File: src/rtl/pipeline_ctrl.sv
// Hazard and flush controller: Mealy stall/kill controls for the pipeline latches,
// plus a wait-state FSM (multiply occupancy, D-cache miss) and a stall-cycle counter.
module pipeline_ctrl #(
  parameter int MUL_LATENCY = 3,
  parameter int CNT_W       = 2
) (
  input  logic        clk_i,
  input  logic        rst_i,
  input  logic [4:0]  dec_rs1_addr_i,
  input  logic [4:0]  dec_rs2_addr_i,
  input  logic        dec_uses_rs1_i,
  input  logic        dec_uses_rs2_i,
  input  logic [4:0]  exe_write_addr_i,
  input  logic        exe_int_write_enable_i,
  input  logic        exe_is_load_i,
  input  logic        exe_is_mul_i,
  input  logic        exe_branch_taken_i,
  input  logic        dcache_miss_i,
  input  logic        dcache_ready_i,
  input  logic        exc_i,
  output logic        stall_core_o,
  output logic        stall_front_o,
  output logic        kill_fetch_dec_o,
  output logic        kill_dec_exe_o,
  output logic        kill_exe_mem_o,
  output logic        pc_redirect_o,
  output logic        exc_redirect_o,
  output logic [31:0] stall_count_o
);

  typedef enum logic [1:0] {RUN, MUL_WAIT, MISS_WAIT} state_e;

  // Entering MUL_WAIT already accounts for the first stall cycle spent in RUN.
  localparam logic [CNT_W-1:0] MUL_LOAD = (MUL_LATENCY > 1) ? CNT_W'(MUL_LATENCY - 2) : '0;

  state_e           state_q, state_d;
  logic [CNT_W-1:0] mulCnt_q, mulCnt_d;
  logic [31:0]      stallCount_q;
  logic             loadUse;
  logic             evalRun;

  assign loadUse = exe_is_load_i && exe_int_write_enable_i && (exe_write_addr_i != 5'd0) &&
                   ((dec_uses_rs1_i && (dec_rs1_addr_i == exe_write_addr_i)) ||
                    (dec_uses_rs2_i && (dec_rs2_addr_i == exe_write_addr_i)));

  // Outputs and next state; the miss-release cycle reuses the RUN priority chain.
  always_comb begin
    stall_core_o     = 1'b0;
    stall_front_o    = 1'b0;
    kill_fetch_dec_o = 1'b0;
    kill_dec_exe_o   = 1'b0;
    kill_exe_mem_o   = 1'b0;
    pc_redirect_o    = 1'b0;
    exc_redirect_o   = 1'b0;
    state_d          = state_q;
    mulCnt_d         = mulCnt_q;
    evalRun          = 1'b0;
    if (rst_i) begin
      state_d  = RUN;
      mulCnt_d = '0;
    end else if (exc_i) begin
      kill_fetch_dec_o = 1'b1;
      kill_dec_exe_o   = 1'b1;
      kill_exe_mem_o   = 1'b1;
      exc_redirect_o   = 1'b1;
      state_d          = RUN;
      mulCnt_d         = '0;
    end else begin
      case (state_q)
        RUN: evalRun = 1'b1;
        MUL_WAIT: begin
          if (mulCnt_q != '0) begin
            stall_core_o = 1'b1;
            mulCnt_d     = mulCnt_q - 1'b1;
          end else begin
            state_d = RUN;
          end
        end
        MISS_WAIT: begin
          if (!dcache_ready_i) begin
            stall_core_o = 1'b1;
          end else begin
            evalRun = 1'b1;
            state_d = RUN;
          end
        end
        default: state_d = RUN;
      endcase
      if (evalRun) begin
        if (exe_branch_taken_i) begin
          kill_fetch_dec_o = 1'b1;
          kill_dec_exe_o   = 1'b1;
          pc_redirect_o    = 1'b1;
        end else if (dcache_miss_i && (state_q == RUN)) begin
          stall_core_o = 1'b1;
          state_d      = MISS_WAIT;
        end else if (exe_is_mul_i && (MUL_LATENCY > 1)) begin
          stall_core_o = 1'b1;
          mulCnt_d     = MUL_LOAD;
          state_d      = MUL_WAIT;
        end else if (loadUse) begin
          stall_front_o  = 1'b1;
          kill_dec_exe_o = 1'b1;
        end
      end
    end
  end

  always_ff @(posedge clk_i) begin
    if (rst_i) begin
      state_q      <= RUN;
      mulCnt_q     <= '0;
      stallCount_q <= '0;
    end else begin
      state_q  <= state_d;
      mulCnt_q <= mulCnt_d;
      if (stall_core_o) stallCount_q <= stallCount_q + 32'd1;
    end
  end

  assign stall_count_o = stallCount_q;

endmodule

File: config.mk
export PLATFORM = asap7
export DESIGN_NAME = pipeline_ctrl
export DESIGN_NICKNAME = d
export VERILOG_FILES = /design/src/rtl/pipeline_ctrl.sv
export SDC_FILE = /design/constraint.sdc
export NUM_CORES = 1
export LEC_CHECK = 0
export BUFFER_PORTS_ARGS = -buffer_cell BUFx2_ASAP7_75t_R
export CORE_AREA = 0.8 0.8 8.3 8.5
export CORNER = WC
export DETAILED_ROUTE_END_ITERATION = 16
export DIE_AREA = 0 0 9.1 9.3
export PLACE_DENSITY = 0.89
export SYNTH_ARGS = -nofsm -noshare
export SYNTH_HDL_FRONTEND = slang
export SYNTH_SLANG_ARGS = --single-unit
File: constraint.sdc
# times in ps, capacitances in fF
create_clock -name clk_i -period 1130 [get_ports clk_i]
set_input_delay 56.5 -clock clk_i [delete_from_list [all_inputs] [get_ports clk_i]]
set_output_delay 56.5 -clock clk_i [all_outputs]
set_load 0.5 [all_outputs]
File: asap7_excerpts/config.mk
# From asap7/config.mk (excerpt)
# The design's config.mk overrides what is set with ?=.
export DONT_USE_CELLS          = *x1p*_ASAP7* *xp*_ASAP7*
export DONT_USE_CELLS          += SDF* ICG*
export MIN_ROUTING_LAYER       ?= M2
export MIN_CLK_ROUTING_LAYER   ?= M4
export MAX_ROUTING_LAYER       ?= M7
File: asap7_excerpts/tech.lef
# From asap7/lef/asap7_tech_1x_201209.lef (excerpt)
LAYER M1
  TYPE ROUTING ;
  DIRECTION VERTICAL ;
  PITCH 0.036 ;
  WIDTH 0.018 ;
END M1
LAYER M2
  TYPE ROUTING ;
  DIRECTION HORIZONTAL ;
  WIDTH 0.018 ;
  PITCH 0.045 0.036 ;
END M2
LAYER M3
  TYPE ROUTING ;
  DIRECTION VERTICAL ;
  PITCH 0.036 ;
  WIDTH 0.018 ;
END M3
LAYER M4
  TYPE ROUTING ;
  DIRECTION HORIZONTAL ;
  PITCH 0.048 ;
  WIDTH 0.024 ;
END M4
LAYER M5
  TYPE ROUTING ;
  DIRECTION VERTICAL ;
  PITCH 0.048 ;
  WIDTH 0.024 ;
END M5
LAYER M6
  TYPE ROUTING ;
  DIRECTION HORIZONTAL ;
  PITCH 0.064 ;
  WIDTH 0.032 ;
END M6
LAYER M7
  TYPE ROUTING ;
  DIRECTION VERTICAL ;
  PITCH 0.064 ;
  WIDTH 0.032 ;
  TYPE ROUTING ;
  DIRECTION VERTICAL ;
END M7
# From asap7/lef/asap7sc7p5t_28_R_1x_220121a.lef (excerpt)
SITE asap7sc7p5t
  CLASS CORE ;
  SIZE 0.054 BY 0.270 ;
END asap7sc7p5t
File: asap7_excerpts/setRC.tcl
# From asap7/setRC.tcl (excerpt)
# Resistance in kohm and capacitance in fF, per um of wire. Final timing uses extracted values instead.
set_layer_rc -layer M2 -resistance 4.62311E-02 -capacitance 1.84542E-01
set_layer_rc -layer M3 -resistance 3.63251E-02 -capacitance 1.53955E-01
set_layer_rc -layer M4 -resistance 2.03083E-02 -capacitance 1.89434E-01
set_layer_rc -layer M5 -resistance 1.93005E-02 -capacitance 1.71593E-01
set_layer_rc -layer M6 -resistance 1.18619E-02 -capacitance 1.76146E-01
set_layer_rc -layer M7 -resistance 1.25311E-02 -capacitance 1.47030E-01
set_wire_rc -signal -resistance 3.23151E-02 -capacitance 1.73323E-01
set_wire_rc -clock -resistance 5.13971E-02 -capacitance 1.44549E-01
File: asap7_excerpts/cells.lib
/* An excerpt, not the whole library; the values are those that the flow read. It holds, for a
   selection of cell families, the type with the most instances after synthesis (run 1). Some cells
   of the worst setup path after layout (run 1) are included. Delay tables are given for some arcs
   of that path. Where several tables fit an arc's edges, the slowest sets its delay; tables that
   set no delay on this path are left out. Units and nominal conditions, the same in each file, are
   given once. Everything else is left out. */
/* asap7/lib/NLDM/asap7sc7p5t_INVBUF_RVT_SS_nldm_220122.lib.gz */
library (asap7sc7p5t_INVBUF_RVT_SS_nldm_211120) {
  delay_model : table_lookup;
  capacitive_load_unit (1,ff);
  leakage_power_unit : "1pW";
  time_unit : "1ps";
  voltage_unit : "1V";
  nom_temperature : 100;
  nom_voltage : 0.63;
  operating_conditions (PVT_0P63V_100C) {
    process : 1;
    temperature : 100;
    voltage : 0.63;
  }
  lu_table_template (delay_template_7x7_x1) {
    variable_1 : input_net_transition;
    variable_2 : total_output_net_capacitance;
  }
  cell (BUFx2_ASAP7_75t_R) {
    area : 0.0729;
    pin (Y) {
      direction : output;
      function : "A";
      timing () {
        related_pin : "A";
        timing_sense : positive_unate;
        timing_type : combinational;
        cell_rise (delay_template_7x7_x1) {
          index_1 ("5, 10, 20, 40, 80, 160, 320");
          index_2 ("1.44, 2.88, 5.76, 11.52, 23.04, 46.08, 92.16");
          values ( \
            "24.4071, 29.7048, 39.3654, 58.0474, 95.0163, 168.819, 316.285", \
            "26.3042, 31.6256, 41.1868, 59.9505, 96.839, 170.67, 318.201", \
            "29.897, 35.1704, 44.8399, 63.53, 100.531, 174.337, 321.807", \
            "36.702, 41.9959, 51.6744, 70.2806, 107.291, 181.112, 328.579", \
            "46.8935, 52.3365, 62.1418, 80.8792, 117.768, 191.583, 339.081", \
            "60.9308, 66.7068, 76.5867, 95.437, 132.318, 205.994, 353.48", \
            "79.8397, 86.3696, 96.8407, 115.442, 152.355, 226.391, 373.977" \
          );
        }
      }
    }
    pin (A) {
      direction : input;
      capacitance : 0.5065;
      rise_capacitance : 0.5065;
      fall_capacitance : 0.506375;
    }
  }
  cell (INVx1_ASAP7_75t_R) {
    area : 0.04374;
    leakage_power () {
      value : 707.158;
    }
    pin (Y) {
      direction : output;
      function : "!A";
    }
    pin (A) {
      direction : input;
      capacitance : 0.578766;
      rise_capacitance : 0.578766;
      fall_capacitance : 0.578112;
    }
  }
}
/* asap7/lib/NLDM/asap7sc7p5t_OA_RVT_SS_nldm_211120.lib.gz */
library (asap7sc7p5t_OA_RVT_SS_nldm_211120) {
  lu_table_template (delay_template_7x7_x1) {
    variable_1 : input_net_transition;
    variable_2 : total_output_net_capacitance;
  }
  cell (OAI21x1_ASAP7_75t_R) {
    area : 0.11664;
    pin (Y) {
      direction : output;
      function : "(!A1 * !A2) + (!B)";
      timing () {
        related_pin : "B";
        timing_sense : negative_unate;
        timing_type : combinational;
        when : "(!A1 * A2)";
        cell_rise (delay_template_7x7_x1) {
          index_1 ("5, 10, 20, 40, 80, 160, 320");
          index_2 ("0.72, 1.44, 2.88, 5.76, 11.52, 23.04, 46.08");
          values ( \
            "8.19309, 10.6471, 15.4318, 24.8415, 43.4322, 80.3532, 154.138", \
            "10.0021, 12.4443, 17.2734, 26.6699, 45.2691, 82.1106, 155.905", \
            "13.127, 16.0985, 20.9088, 30.3401, 48.9148, 85.7386, 159.617", \
            "17.3281, 21.4782, 27.9025, 37.7898, 56.5249, 93.3597, 166.807", \
            "22.5273, 28.4069, 37.5461, 51.2348, 71.7405, 108.416, 181.954", \
            "29.4795, 37.3772, 49.853, 68.9782, 97.3954, 139.059, 212.137", \
            "37.8437, 48.1842, 65.2948, 91.8773, 131.752, 189.849, 273.82" \
          );
        }
      }
    }
    pin (A1) {
      direction : input;
      capacitance : 1.02824;
      rise_capacitance : 1.02824;
      fall_capacitance : 1.01848;
    }
    pin (A2) {
      direction : input;
      capacitance : 0.874367;
      rise_capacitance : 0.874367;
      fall_capacitance : 0.872499;
    }
    pin (B) {
      direction : input;
      capacitance : 1.16756;
      rise_capacitance : 1.16664;
      fall_capacitance : 1.16756;
    }
  }
}
/* asap7/lib/NLDM/asap7sc7p5t_SEQ_RVT_SS_nldm_220123.lib */
library (asap7sc7p5t_SEQ_RVT_SS_nldm_220123) {
  lu_table_template (delay_template_7x7) {
    variable_1 : input_net_transition;
    variable_2 : total_output_net_capacitance;
  }
  cell (DFFHQNx1_ASAP7_75t_R) {
    area : 0.2916;
    leakage_power () {
      value : 3148.24;
    }
    pin (QN) {
      direction : output;
      function : "IQN";
      timing () {
        related_pin : "CLK";
        timing_sense : non_unate;
        timing_type : rising_edge;
        cell_fall (delay_template_7x7) {
          index_1 ("5, 10, 20, 40, 80, 160, 320");
          index_2 ("0.72, 1.44, 2.88, 5.76, 11.52, 23.04, 46.08");
          values ( \
            "68.9433, 77.2515, 90.3294, 109.369, 140.568, 197.644, 309.42", \
            "70.7562, 79.0601, 92.1511, 111.196, 142.39, 199.458, 311.233", \
            "74.375, 82.6789, 95.7604, 114.813, 145.952, 203.077, 314.854", \
            "81.2066, 89.5065, 102.591, 121.647, 152.842, 209.916, 321.694", \
            "91.8459, 100.137, 113.216, 132.27, 163.476, 220.554, 332.333", \
            "106.723, 115.02, 128.135, 147.19, 178.431, 235.508, 347.295", \
            "127.73, 135.986, 149.019, 168.13, 199.333, 256.593, 368.331" \
          );
        }
      }
    }
    pin (CLK) {
      direction : input;
      capacitance : 0.446638;
      rise_capacitance : 0.446567;
      fall_capacitance : 0.446638;
    }
    pin (D) {
      direction : input;
      capacitance : 0.524726;
      rise_capacitance : 0.524726;
      fall_capacitance : 0.518657;
    }
    ff (IQN,IQNN) {
      clocked_on : "CLK";
      next_state : "!D";
    }
  }
}
/* asap7/lib/NLDM/asap7sc7p5t_SIMPLE_RVT_SS_nldm_211120.lib.gz */
library (asap7sc7p5t_SIMPLE_RVT_SS_nldm_211120) {
  cell (AND2x2_ASAP7_75t_R) {
    area : 0.08748;
    leakage_power () {
      value : 2258.46;
    }
    pin (Y) {
      direction : output;
      function : "(A * B)";
    }
    pin (A) {
      direction : input;
      capacitance : 0.447496;
      rise_capacitance : 0.447496;
      fall_capacitance : 0.437154;
    }
    pin (B) {
      direction : input;
      capacitance : 0.490388;
      rise_capacitance : 0.489888;
      fall_capacitance : 0.490388;
    }
  }
  cell (XNOR2x2_ASAP7_75t_R) {
    area : 0.16038;
    leakage_power () {
      value : 3279.96;
    }
    pin (Y) {
      direction : output;
      function : "(A * B) + (!A * !B)";
    }
    pin (A) {
      direction : input;
      capacitance : 0.902191;
      rise_capacitance : 0.901377;
      fall_capacitance : 0.902191;
    }
    pin (B) {
      direction : input;
      capacitance : 0.858791;
      rise_capacitance : 0.858791;
      fall_capacitance : 0.773648;
    }
  }
}
---- After elaboration in Yosys (flattened, before gate mapping) ----
Index checks and enable logic that the tools add are counted.
storage, ports and cells
  output and inout bits ................... 39
  word-level logic and storage cells ...... 65
  register bits after elaboration ......... 36
operators by class
  equal/unequal tests ..................... 4
  reduce and logical (&&, ||, !) cells .... 11
  add/subtract/negate cells ............... 2
  mux-type cells .......................... 45
operator list
  cell                                                                count
  32-bit by 1-bit adder with 32-bit output, second input constant     1
  1-bit two-way mux                                                   30
  2-bit two-way mux                                                   12
  5-bit == test                                                       2
  1-bit logical AND                                                   6
  2-bit one-hot mux with 3 select lines                               1
  5-bit nonzero test                                                  1
  1-bit one-hot mux with 2 select lines                               2
  2-bit by 1-bit == test with 1-bit output, second input constant     1
  2-bit == test, second input constant                                1
  2-bit logical NOT                                                   1
  2-bit nonzero test                                                  1
  2-bit OR reduction                                                  1
  2-bit by 1-bit subtractor with 2-bit output, second input constant  1
  1-bit logical OR                                                    1

---- Depth between registers and ports, before layout ----
Gate-level depths: netlist (run 1).
  word-level depth ........................ 11
  gate-level depth with buffers ........... 9
  mapped depth without buffers ............ 6

---- Worst setup path after synthesis (run 1) ----
OpenSTA, ideal clock, no wires.
  path type ............................... register to register
  from .................................... register stallCount_q[4] (netlist: stall_count_o[4])
  to ...................................... register stallCount_q[24] (netlist: stall_count_o[24])
  required time ........................... 1102.4 ps
  setup slack ............................. 696.0 ps
  stages on the path, launching flop included .. 7
  data arrival time ....................... 406.4 ps
  clock period less this slack ............ 434.0 ps
  path buffers ............................ 0
  cells stage by stage .................... DFFHQNx1 OR5x1 NOR2x2 AND3x4 AND5x1 XNOR2x1 AND2x4
on the way
  longest elaborated chain between the ends .. 1
ends and longest elaborated chain
  item                                      RTL line  source
  from (decl)                               38        logic [31:0] stallCount_q;
  from (signal assigned)                    117       if (stall_core_o) stallCount_q <= stallCount_q + 32'd1;
  32-bit by 1-bit adder with 32-bit output  117
No other way between the ends.
A chain may end at the register's enable or synchronous reset.

---- Final worst setup path (run 1) ----
  from .................................... register state_q[1]
  to ...................................... output port stall_core_o
on the way
  longest elaborated chain between the ends .. 8
ends and longest elaborated chain
  item                                                                       RTL line  source
  from (decl)                                                                36        state_e state_q, state_d;
  from (signal assigned)                                                     115       state_q <= state_d;
  2-bit == test or 2-bit by 1-bit == test with 1-bit output (tied branches)  69        case (state_q)
  1-bit one-hot mux with 2 select lines                                      69
  1-bit two-way mux                                                          97        end else if (exe_is_mul_i && (MUL_LATENCY > 1)) begin
  1-bit two-way mux                                                          94        end else if (dcache_miss_i && (state_q == RUN)) begin
  1-bit two-way mux                                                          90        if (exe_branch_taken_i) begin
  1-bit two-way mux (*)                                                      89        if (evalRun) begin
  1-bit two-way mux (*)                                                      61        end else if (exc_i) begin
  1-bit two-way mux (*)                                                      58        if (rst_i) begin
  to (decl)                                                                  21        output logic stall_core_o,
Every way passes the cells marked *; elsewhere a longest branch is shown, timed or not. The select of a mux whose other input is x is not followed.

---- The excerpt's cells in the synthesized netlist (run 1) ----
cells by type
  library cell                   count  area of all instances (µm²)
  INVx1                          44     1.925
  DFFHQNx1                       36     10.498
  XNOR2x2                        29     4.651
  AND2x2                         25     2.187
  BUFx2                          4      0.292
  OAI21x1                        2      0.233
  types not in the excerpt (26)  104    11.416
  all cells                      244    31.201

---- Slew, load and delay along the final worst setup path (run 1) ----
Loads are pin plus wire capacitance. Wire resistance can move a delay away from a plain table lookup.
start of the path
  path type ............................... register to output
  clock arrival at the launching flip-flop .. 75.1 ps
arcs
  library cell  timing arc  edge in and out  input wire delay (ps)  input slew (ps)  load capacitance (fF)  cell delay (ps)
  DFFHQNx1      CLK -> QN   rise -> fall     0.0                    47.3             5.72                   123.1
  OR2x6         A -> Y      fall -> fall     0.3                    82.9             3.39                   61.3
  OAI21x1       B -> Y      fall -> rise     0.2                    20.8             1.15                   15.1
  OA211x2       A1 -> Y     rise -> rise     0.1                    31.8             22.31                  113.7
  BUFx2         A -> Y      rise -> rise     8.5                    180.0            0.74                   60.4
at the end point
  data arrival time ....................... 457.9 ps
  required time ........................... 1073.5 ps
  setup slack ............................. 615.6 ps

==> flow_metrics.py, run 1 <==
metrics = {
    "synth": {
        "synth.yosys.seq_area_share": 0.336,
        "synth_top_cells_by_area": "DFFHQNx1, XNOR2x2, AND2x2",
        "syn-num-nets": 270,
        "async_reset_ff_frac": 0,
        "synth_common_cells": "INVx1, DFFHQNx1, XNOR2x2",
        "synthCells": 244,
        "synth_top_area_cell": "DFFHQNx1",
        "yosys.area.top_type_share": 0.336,
        "ys_ff_latch": 36,
        "yosysMostFrequentCell": "INVx1",
        "syn_area_um2": 31.2,
        "ys_warn_count": 1,
        "ys_dominant_reg_cell": "DFFHQNx1",
        "synth_cell_types": 32,
        "postSynthAreaPerCell_um2": 0.128,
    },
    "timing": {
        "relSlewSlack": 0.436,
        "timing.fmax_ghz": 1.94,
        "worst_pin_slew_ps": 180,
        "fin_crit_sh": 0.455,
        "setup-violations-final": 0,
        "drv_slew": 0,
        "finalClockSkew_ps": 7.04,
        "hold_viol": 0,
        "period_needed_ps": 514,
        "fin_tns_setup_ps": 0,
        "rsz0062_at_grt": "false",
    },
    "drt": {
        "first_iter_violations": 23,
        "wire_per_inst_um": 1.50,
        "ant_nets": 0,
        "viasPerCell": 6.15,
        "routed_wirelength_um": 543,
        "drc": 0,
        "first_pass_iters": 2,
        "vias": 2228,
    },
    "finish": {
        "multi_input_area_um2": 17.6,
        "fill_cells": 305,
        "fin_nets": 332,
        "seqCellArea_um2": 10.5,
        "syn_to_final_growth_pct": 18.8,
        "diodes": 0,
        "stdcell_area_um2": 37.1,
        "drive_above_1_share": 0.461,
        "fin_cells": 362,
    },
    "worst_setup_path": {
        "critPathKind": "register to output port",
        "worst-path-max-fanout": 31,
        "crit_required_ps": 1074,
        "cp-start-kind": "register",
        "critPathArrivalTime_ps": 458,
        "end_kind": "output port",
    },
    "clock_network": {
        "cts_hold_buf": 0,
        "numCtsBuffers": 5,
        "clockBufferDepth": 2,
        "clock-sinks": 36,
        "clk_latency_ps": 77,
        "tritoncts": "built",
        "cts.repair.resized": 0,
        "clk_pin_slew_ps": 47,
        "root_buffer": "BUFx2",
        "postCtsSetupBuffers": 0,
        "cts_htree_levels": 2,
    },
    "pwr": {
        "vdd_drop_max_mv": 0.471,
        "p_leak_nw": 525,
        "p_switching_mw": 0.0120,
        "p_per_area_mw_per_mm2": 1410,
        "p_sw_frac": 0.229,
        "cellInternalPower_mw": 0.0398,
        "seqPwrFrac": 0.571,
        "pwr-share-comb": 0.116,
        "clockPowerShare": 0.313,
    },
    "placement": {
        "placedCellCount": 355,
        "globalplace.congestion": 0.535,
        "io_buffers": 64,
        "dpl.hpwl_um": 431,
        "placed_cell_area_um2": 36.4,
    },
    "die": {
        "start_util": 0.554,
        "die_area_um2": 84.6,
        "ios": 65,
        "coreArea_um2": 56.3,
        "die_h_um": 9.30,
        "die_x_um": 9.10,
        "row_count": 28,
    },
    "min_path": {
        "hold_path_class": "input pin to register",
    },
    "grt": {
        "grtUsageTotal": 0.0813,
        "overflow": 0,
        "grt_pass1_wl_um": 889,
        "grt_max_degree": 32,
        "grt_pass1_vias": 2255,
    },
    "outcome": {
        "status": "complete, no violations",
    },
    "flow_run": {
        "maxCapViolCount": 0,
    },
}
layout by cell type, fill, tap and decap left out:
master    instances
BUFx2            71
INVx1            44
DFFHQNx1         36
XNOR2x2          29
AND2x2           25
AND3x1           20
AND4x1           14
NOR2x1           11
NAND2x1           5
AO21x1            5
OR4x1             5
NOR3x1            5
OA21x2            4
AND5x1            4
AOI21x1           4
OR5x1             3
OR3x1             3
OAI21x1           2
OA211x2           2
AND2x4            2
XNOR2x1           2
OR2x6             1
AO32x1            1
XOR2x2            1
NAND3x1           1
NOR2x2            1
AND4x2            1
AO31x2            1
AND3x4            1
AO21x2            1
BUFx10            1
flip-flops by register name, summed over array words and instances (netlist names):
name,flops
state_q,2
mulCnt_q,2
stall_count_o,32
logic make-up (layout without fill, tap and decap cells):
group | after synthesis | count (layout) | share of synthesized area
compound gates | 20 | 20 | 0.0715
flops | 36 | 36 | 0.336
simple gates | 102 | 102 | 0.329
xor+xnor | 32 | 32 | 0.165
buf+inv | 54 | 116 | 0.0981
path summary, 6_finish.rpt:
kind	from	slack, ps	cells past startpoint	to
worst min register to register	mulCnt_q[1]	103	2	mulCnt_q[1]
worst min-delay path	exc_i	11	3	mulCnt_q[0]
worst max-delay path	state_q[1]	616	4	stall_core_o
worst max register to register	state_q[1]	616	6	stall_count_o[31]
routing by layer:
layer	GRT usage	up-vias	routed length, um
M3	0.164	144	261
M5	0.0309	0	27
M7	0	-	0
M1	-	912	-
M6	0	0	0
M2	0.168	1135	200
M4	0.0327	37	53
metrics by stage:
stage | worst slack (ps) | hold slack (ps) | total power [mW] | utilization
after floorplan | 696 | 67.3 | 0.0357 | -
after global placement | 638 | 99.5 | 0.0372 | 0.647
after detailed placement | 627 | 100 | 0.0373 | 0.647
after CTS | 619 | 8.59 | 0.0526 | 0.658
after global routing | 598 | 9.56 | 0.0537 | 0.658
final | 616 | 11.1 | 0.0524 | 0.658
critical path: stages (launching register included):
cell and delay (ps):
DFFHQNx1 123, OR2x6 61, OAI21x1 15, OA211x2 114
BUFx2 60
power by group through the flow:
stage          clock (mW)  combinational (mW)  sequential (mW)
3_5_place_dp            0             0.00608           0.0312
6_report           0.0164             0.00607           0.0299
4_1_cts            0.0166             0.00608           0.0299
2_1_floorplan           0             0.00450           0.0312
5_1_grt            0.0174             0.00636           0.0299
3_3_place_gp            0             0.00598           0.0312
cell type report:
cell class,instances,area share
well taps,56,0.0440
inverters,44,0.0519
multi-input cells,154,0.476
clock buffers,7,0.0173
repair buffers,65,0.128
flip-flops and latches,36,0.283
Note: power is estimated with default switching activity, not from simulation.
==> inputs of run 2 (changes only) <==
--- a/config.mk
+++ b/config.mk
@@ -6,11 +6,11 @@
 export NUM_CORES = 1
 export LEC_CHECK = 0
 export BUFFER_PORTS_ARGS = -buffer_cell BUFx2_ASAP7_75t_R
-export CORE_AREA = 0.8 0.8 8.3 8.5
+export CORE_AREA = 0.8 0.8 8.6 8.8
 export CORNER = WC
 export DETAILED_ROUTE_END_ITERATION = 16
-export DIE_AREA = 0 0 9.1 9.3
-export PLACE_DENSITY = 0.89
+export DIE_AREA = 0 0 9.4 9.6
+export PLACE_DENSITY = 0.83
 export SYNTH_ARGS = -nofsm -noshare
 export SYNTH_HDL_FRONTEND = slang
 export SYNTH_SLANG_ARGS = --single-unit
==> constraint.sdc (replaced) <==
# times in ps, capacitances in fF
create_clock -name clk_i -period 530 [get_ports clk_i]
set_input_delay 26.5 -clock clk_i [delete_from_list [all_inputs] [get_ports clk_i]]
set_output_delay 26.5 -clock clk_i [all_outputs]
set_load 0.5 [all_outputs]
==> flow_metrics.py, run 2 (same netlist as run 1, synthesis figures left out) <==
metrics = {
    "flow_run": {
        "maxCapViolCount": 0,
    },
    "grt": {
        "grt_pass1_wl_um": 890,
        "grt_max_degree": 21,
        "overflow": 0,
        "grt_pass1_vias": 2190,
        "grtUsageTotal": 0.0764,
    },
    "pwr": {
        "pwr-share-comb": 0.120,
        "clockPowerShare": 0.298,
        "p_switching_mw": 0.0259,
        "p_sw_frac": 0.236,
        "seqPwrFrac": 0.582,
        "p_per_area_mw_per_mm2": 2920,
        "vdd_drop_max_mv": 0.944,
        "cellInternalPower_mw": 0.0832,
        "p_leak_nw": 533,
    },
    "finish": {
        "utilization": 0.616,
        "final_common_cell": "BUFx2",
        "fin_nets": 337,
        "final_cell_mix": "BUFx2, INVx1, DFFHQNx1",
        "diodes": 0,
        "syn_to_final_growth_pct": 20.3,
        "largest_reg_flops": 32,
        "drive_above_1_share": 0.469,
        "fill_cells": 322,
    },
    "timing": {
        "setup-violations-final": 0,
        "fin_crit_sh": 0.925,
        "hold_viol": 0,
        "period_needed_ps": 490,
        "rsz0062_at_grt": "false",
        "drv_slew": 0,
        "relSlewSlack": 0.491,
        "timing.fmax_ghz": 2.04,
        "finalClockSkew_ps": 7.34,
        "worst_pin_slew_ps": 163,
        "fin_tns_setup_ps": 0,
    },
    "placement": {
        "dpl.hpwl_um": 439,
        "globalplace.congestion": 0.540,
        "io_buffers": 64,
    },
    "die": {
        "die_h_um": 9.60,
        "start_util": 0.512,
        "row_count": 29,
        "ios": 65,
        "die_x_um": 9.40,
        "die_area_um2": 90.2,
        "coreArea_um2": 60.9,
    },
    "drt": {
        "first_pass_iters": 3,
        "drc": 0,
        "wl_m4_um": 46,
        "vias": 2225,
        "ant_nets": 0,
        "viasPerCell": 6.03,
        "first_iter_violations": 26,
        "routed_wirelength_um": 548,
        "wire_per_inst_um": 1.49,
        "wl_m2_um": 213,
        "wl_m3_um": 260,
    },
    "worst_setup_path": {
        "crit_slowest_cell": "DFFHQNx1",
        "cp_cell_sequence": "OR2x6 > OAI21x1 > OA211x2 > BUFx6f > AND3x1 > XNOR2x2 > AND2x2",
        "critPathLaunch": "state_q[1]",
        "cp-start-kind": "register",
        "end_kind": "register",
        "critPathBufInv": 1,
        "cpPeakStageDelay_ps": 124,
        "critPathKind": "register to register",
        "rr_startpoint": "state_q[1]",
        "critPathArrivalTime_ps": 547,
        "worst-path-max-fanout": 20,
        "crit_required_ps": 587,
        "cp_top_family": "simple AND/OR/NAND/NOR gates",
    },
    "clock_network": {
        "cts_htree_levels": 2,
        "clockBufferDepth": 2,
        "cts.repair.resized": 0,
        "numCtsBuffers": 5,
        "postCtsSetupBuffers": 0,
        "clk_latency_ps": 76,
        "cts_hold_buf": 3,
        "root_buffer": "BUFx2",
        "clock-sinks": 36,
        "tritoncts": "built",
        "clk_pin_slew_ps": 47,
    },
    "min_path": {
        "hp-start": "exc_i",
        "hold_path_class": "input pin to register",
    },
    "outcome": {
        "status": "complete, no violations",
    },
}
==> run 2: cell types whose count changed in the layout (fill, tap and decap cells not counted) <==
| cell | previous run | this run |
|---|---|---|
| BUFx10 | 1 | 0 |
| BUFx6f | 0 | 1 |
| BUFx4f | 0 | 2 |
| BUFx2 | 71 | 74 |
==> run 2: per-stage QoR <==
step	instance area, um2	instances	power [mW]	hold slack [ps]	setup WS (ps)
CTS	37.5	369	0.110	1.49	43.5
global placement	36.7	359	0.0793	70.1	56.8
finish	37.5	369	0.110	3.09	39.6
floorplan	31.2	244	0.0756	37.3	96.0
detailed placement	36.7	359	0.0794	70.6	48.0
global route	37.5	369	0.113	2.98	25.7
==> run 2: power groups by stage <==
stage / clock network, mW / logic [mW] / registers (mW)
after floorplan: 0 / 0.00919 / 0.0664
after global placement: 0 / 0.0128 / 0.0665
after detailed placement: 0 / 0.0128 / 0.0665
after CTS: 0.0332 / 0.0132 / 0.0637
after global routing: 0.0350 / 0.0138 / 0.0638
final: 0.0327 / 0.0131 / 0.0637
==> run 2: final timing paths <==
kind / to / slack, ps / cells after the start
hold reg to reg: mulCnt_q[1] / 104 / 2
setup / recovery: stall_count_o[3] / 40 / 7
setup reg to reg: stall_count_o[3] / 40 / 7
hold / removal: mulCnt_q[0] / 3 / 4
==> run 2: worst register-to-register path, stage by stage (launching register included) <==
cell	delay (ps)
DFFHQNx1	124
OR2x6	62
OAI21x1	15
OA211x2	91
BUFx6f	59
AND3x1	53
XNOR2x2	41
AND2x2	28
==> run 2: layout make-up <==
cell class / instances / area, um2 / share of cell area
Timing Repair Buffer: 70 / 5.18 / 0.138
Clock buffer: 7 / 0.598 / 0.0159
Sequential cell: 36 / 10.5 / 0.280
Tap cell: 58 / 1.69 / 0.0451
Inverter: 44 / 1.92 / 0.0513
Multi-Input combinational cell: 154 / 17.6 / 0.470
==> run 2: layer usage <==
layer / vias up / global-route usage / part of all wire
M4: 41 / 0.0324 / 0.084
M7: - / 0 / 0
M3: 119 / 0.156 / 0.47
M6: 0 / 0 / 0
M5: 0 / 0.0262 / 0.049
M1: 922 / - / -
M2: 1143 / 0.158 / 0.39
==> inputs of run 3 (changes only) <==
==> config.mk (replaced) <==
export PLATFORM = asap7
export DESIGN_NAME = pipeline_ctrl
export DESIGN_NICKNAME = d
export VERILOG_FILES = /design/src/rtl/pipeline_ctrl.sv
export SDC_FILE = /design/constraint.sdc
export NUM_CORES = 1
export LEC_CHECK = 0
export ABC_AREA = 1
export BUFFER_PORTS_ARGS = -buffer_cell BUFx2_ASAP7_75t_R
export CORE_AREA = 0.8 0.8 9.1 9.3
export CORNER = WC
export DETAILED_ROUTE_END_ITERATION = 16
export DIE_AREA = 0 0 9.9 10.1
export PLACE_DENSITY = 0.85
export SYNTH_ARGS = -nofsm -noshare
export SYNTH_HDL_FRONTEND = slang
export SYNTH_SLANG_ARGS = --single-unit
==> flow_metrics.py, run 3 <==
metrics = {
    "die": {
        "die_h_um": 10.1,
        "row_count": 31,
        "start_util": 0.534,
        "die_area_um2": 100,
        "ios": 65,
        "die_x_um": 9.90,
        "coreArea_um2": 69.2,
    },
    "timing": {
        "setup-violations-final": 0,
        "rsz0062_at_grt": "false",
        "fin_ws_ps": 28.9,
        "fin_tns_setup_ps": 0,
        "finalClockSkew_ps": 9.42,
        "relSlewSlack": 0.381,
        "hold_viol": 0,
        "period_needed_ps": 501,
        "timing.fmax_ghz": 2.00,
        "drv_slew": 0,
        "fin_crit_sh": 0.946,
        "whs_ps": 6.22,
        "worst_pin_slew_ps": 198,
    },
    "clock_network": {
        "clockBufferDepth": 2,
        "cts.repair.resized": 0,
        "root_buffer": "BUFx2",
        "tritoncts": "built",
        "clock-sinks": 36,
        "cts_htree_levels": 2,
        "numCtsBuffers": 5,
        "clk_latency_ps": 78,
        "clk_pin_slew_ps": 50,
    },
    "pwr": {
        "vdd_drop_max_mv": 1.05,
        "p_sw_frac": 0.245,
        "power_mw": 0.115,
        "p_switching_mw": 0.0281,
        "cellInternalPower_mw": 0.0861,
        "seqPwrFrac": 0.555,
        "p_leak_nw": 526,
        "p_per_area_mw_per_mm2": 2650,
        "pwr-share-comb": 0.139,
        "clockPowerShare": 0.306,
    },
    "placement": {
        "dpl.hpwl_um": 523,
        "placed_cell_area_um2": 42.3,
        "globalplace.congestion": 0.566,
        "io_buffers": 64,
        "dpl_worst_slack_ps": 70.8,
    },
    "worst_setup_path": {
        "worst-path-max-fanout": 14,
        "critPathArrivalTime_ps": 475,
        "rrSetupSlack_ps": 59,
        "critPathKind": "register to output port",
        "end_kind": "output port",
        "cp-start-kind": "register",
        "crit_required_ps": 503,
    },
    "min_path": {
        "hold_path_class": "input pin to register",
    },
    "flow_run": {
        "maxCapViolCount": 0,
    },
    "grt": {
        "grt_pass1_vias": 2686,
        "overflow": 0,
        "grtUsageTotal": 0.0835,
        "grt_pass1_wl_um": 1090,
        "grt_max_degree": 25,
    },
    "finish": {
        "final_cell_mix": "BUFx2, INVx1, NOR2x1",
        "final_common_cell": "BUFx2",
        "stdcell_area_um2": 43.2,
        "syn_to_final_growth_pct": 17.0,
        "fin_nets": 406,
        "drive_above_1_share": 0.345,
        "largest_reg_flops": 32,
        "diodes": 0,
    },
    "synth": {
        "yosys.area.top_type_share": 0.284,
        "synth.yosys.seq_area_share": 0.284,
        "ys_warn_count": 1,
        "async_reset_ff_frac": 0,
        "syn_area_um2": 36.9,
        "synth_top_cells_by_area": "DFFHQNx1, NOR2x1, INVx1",
        "synth_common_cells": "INVx1, NOR2x1, DFFHQNx1",
        "syn-num-nets": 338,
        "ys_dominant_reg_cell": "DFFHQNx1",
        "ys_ff_latch": 36,
        "yosysMostFrequentCell": "INVx1",
        "synth_cell_types": 27,
        "postSynthAreaPerCell_um2": 0.118,
        "synth_top_area_cell": "DFFHQNx1",
        "synthCells": 312,
    },
    "outcome": {
        "status": "complete, no violations",
    },
    "drt": {
        "vias": 2617,
        "routed_wirelength_um": 625,
        "first_iter_violations": 41,
        "ant_nets": 0,
        "drc": 0,
        "first_pass_iters": 3,
        "viasPerCell": 5.92,
        "wire_per_inst_um": 1.41,
    },
}
[run 3: cell count changes after synthesis, moves of 10 or more]
cell and change:
NOR2x1 +32, NAND2x1 +20, OAI21x1 +19, XNOR2x2 -19, INVx1 +12, AND4x1 -10
AO21x1 +10
[run 3: through the flow]
step	std cells	utilization
after floorplan	312	-
after global placement	432	0.612
after detailed placement	432	0.612
after CTS	442	0.625
after global routing	442	0.625
final	442	0.625
[run 3: timing repair]
| item | in CTS | in global routing |
|---|---|---|
| setup buffers | 0 | 0 |
| endpoints found under the hold margin | 4 | 0 |
| hold buffers | 3 | 0 |
| setup endpoints to repair | 0 | 0 |
[run 3: layout make-up]
class | instances | area (um2)
Sequential cell | 36 | 10.5
Tap cell | 62 | 1.81
Clock buffer | 7 | 0.642
Timing Repair Buffer | 69 | 5.07
Fill cell | 365 | 26.0
Multi-Input combinational cell | 209 | 22.5
Inverter | 59 | 2.64
[run 3: power by group through the flow]
stage / clock network (mW) / logic (mW) / registers, mW
final: 0.0351 / 0.0159 / 0.0637
after global routing: 0.0376 / 0.0166 / 0.0637
after CTS: 0.0355 / 0.0160 / 0.0637
after detailed placement: 0 / 0.0157 / 0.0665
after global placement: 0 / 0.0154 / 0.0665
after floorplan: 0 / 0.0123 / 0.0663
[run 3: routing by layer]
layer  vias to the layer above  GRT usage  routed length [um]
M1                        1107          -                   -
M2                        1357      0.167                 238
M3                         128      0.170                 300
M4                          25     0.0406                  63
M5                           0     0.0305                  23
M6                           0          0                   0
M7                           -          0                   0
[run 3: path summary, 6_finish.rpt]
path | from | end | cells past startpoint
max | state_q[1] | stall_core_o | 6
min | dcache_ready_i | state_q[1] | 4
max reg2reg | state_q[1] | stall_count_o[18] | 8
min reg2reg | stall_count_o[18] | stall_count_o[18] | 1
[run 3: cell families (layout without fill, tap and decap cells)]
| family | Yosys count | count (layout) | synth area share |
|---|---|---|---|
| simple gates | 146 | 146 | 0.414 |
| compound gates | 53 | 53 | 0.154 |
| xor+xnor | 10 | 10 | 0.0434 |
| flops | 36 | 36 | 0.284 |
| buf+inv | 67 | 135 | 0.105 |
[run 3: worst max-delay path: stages (launching register included)]
cell and delay [ps]:
DFFHQNx1 122, OAI21x1 54, NOR2x1 35, OAI21x1 39
NAND2x2 37, BUFx5 65, BUFx2 40
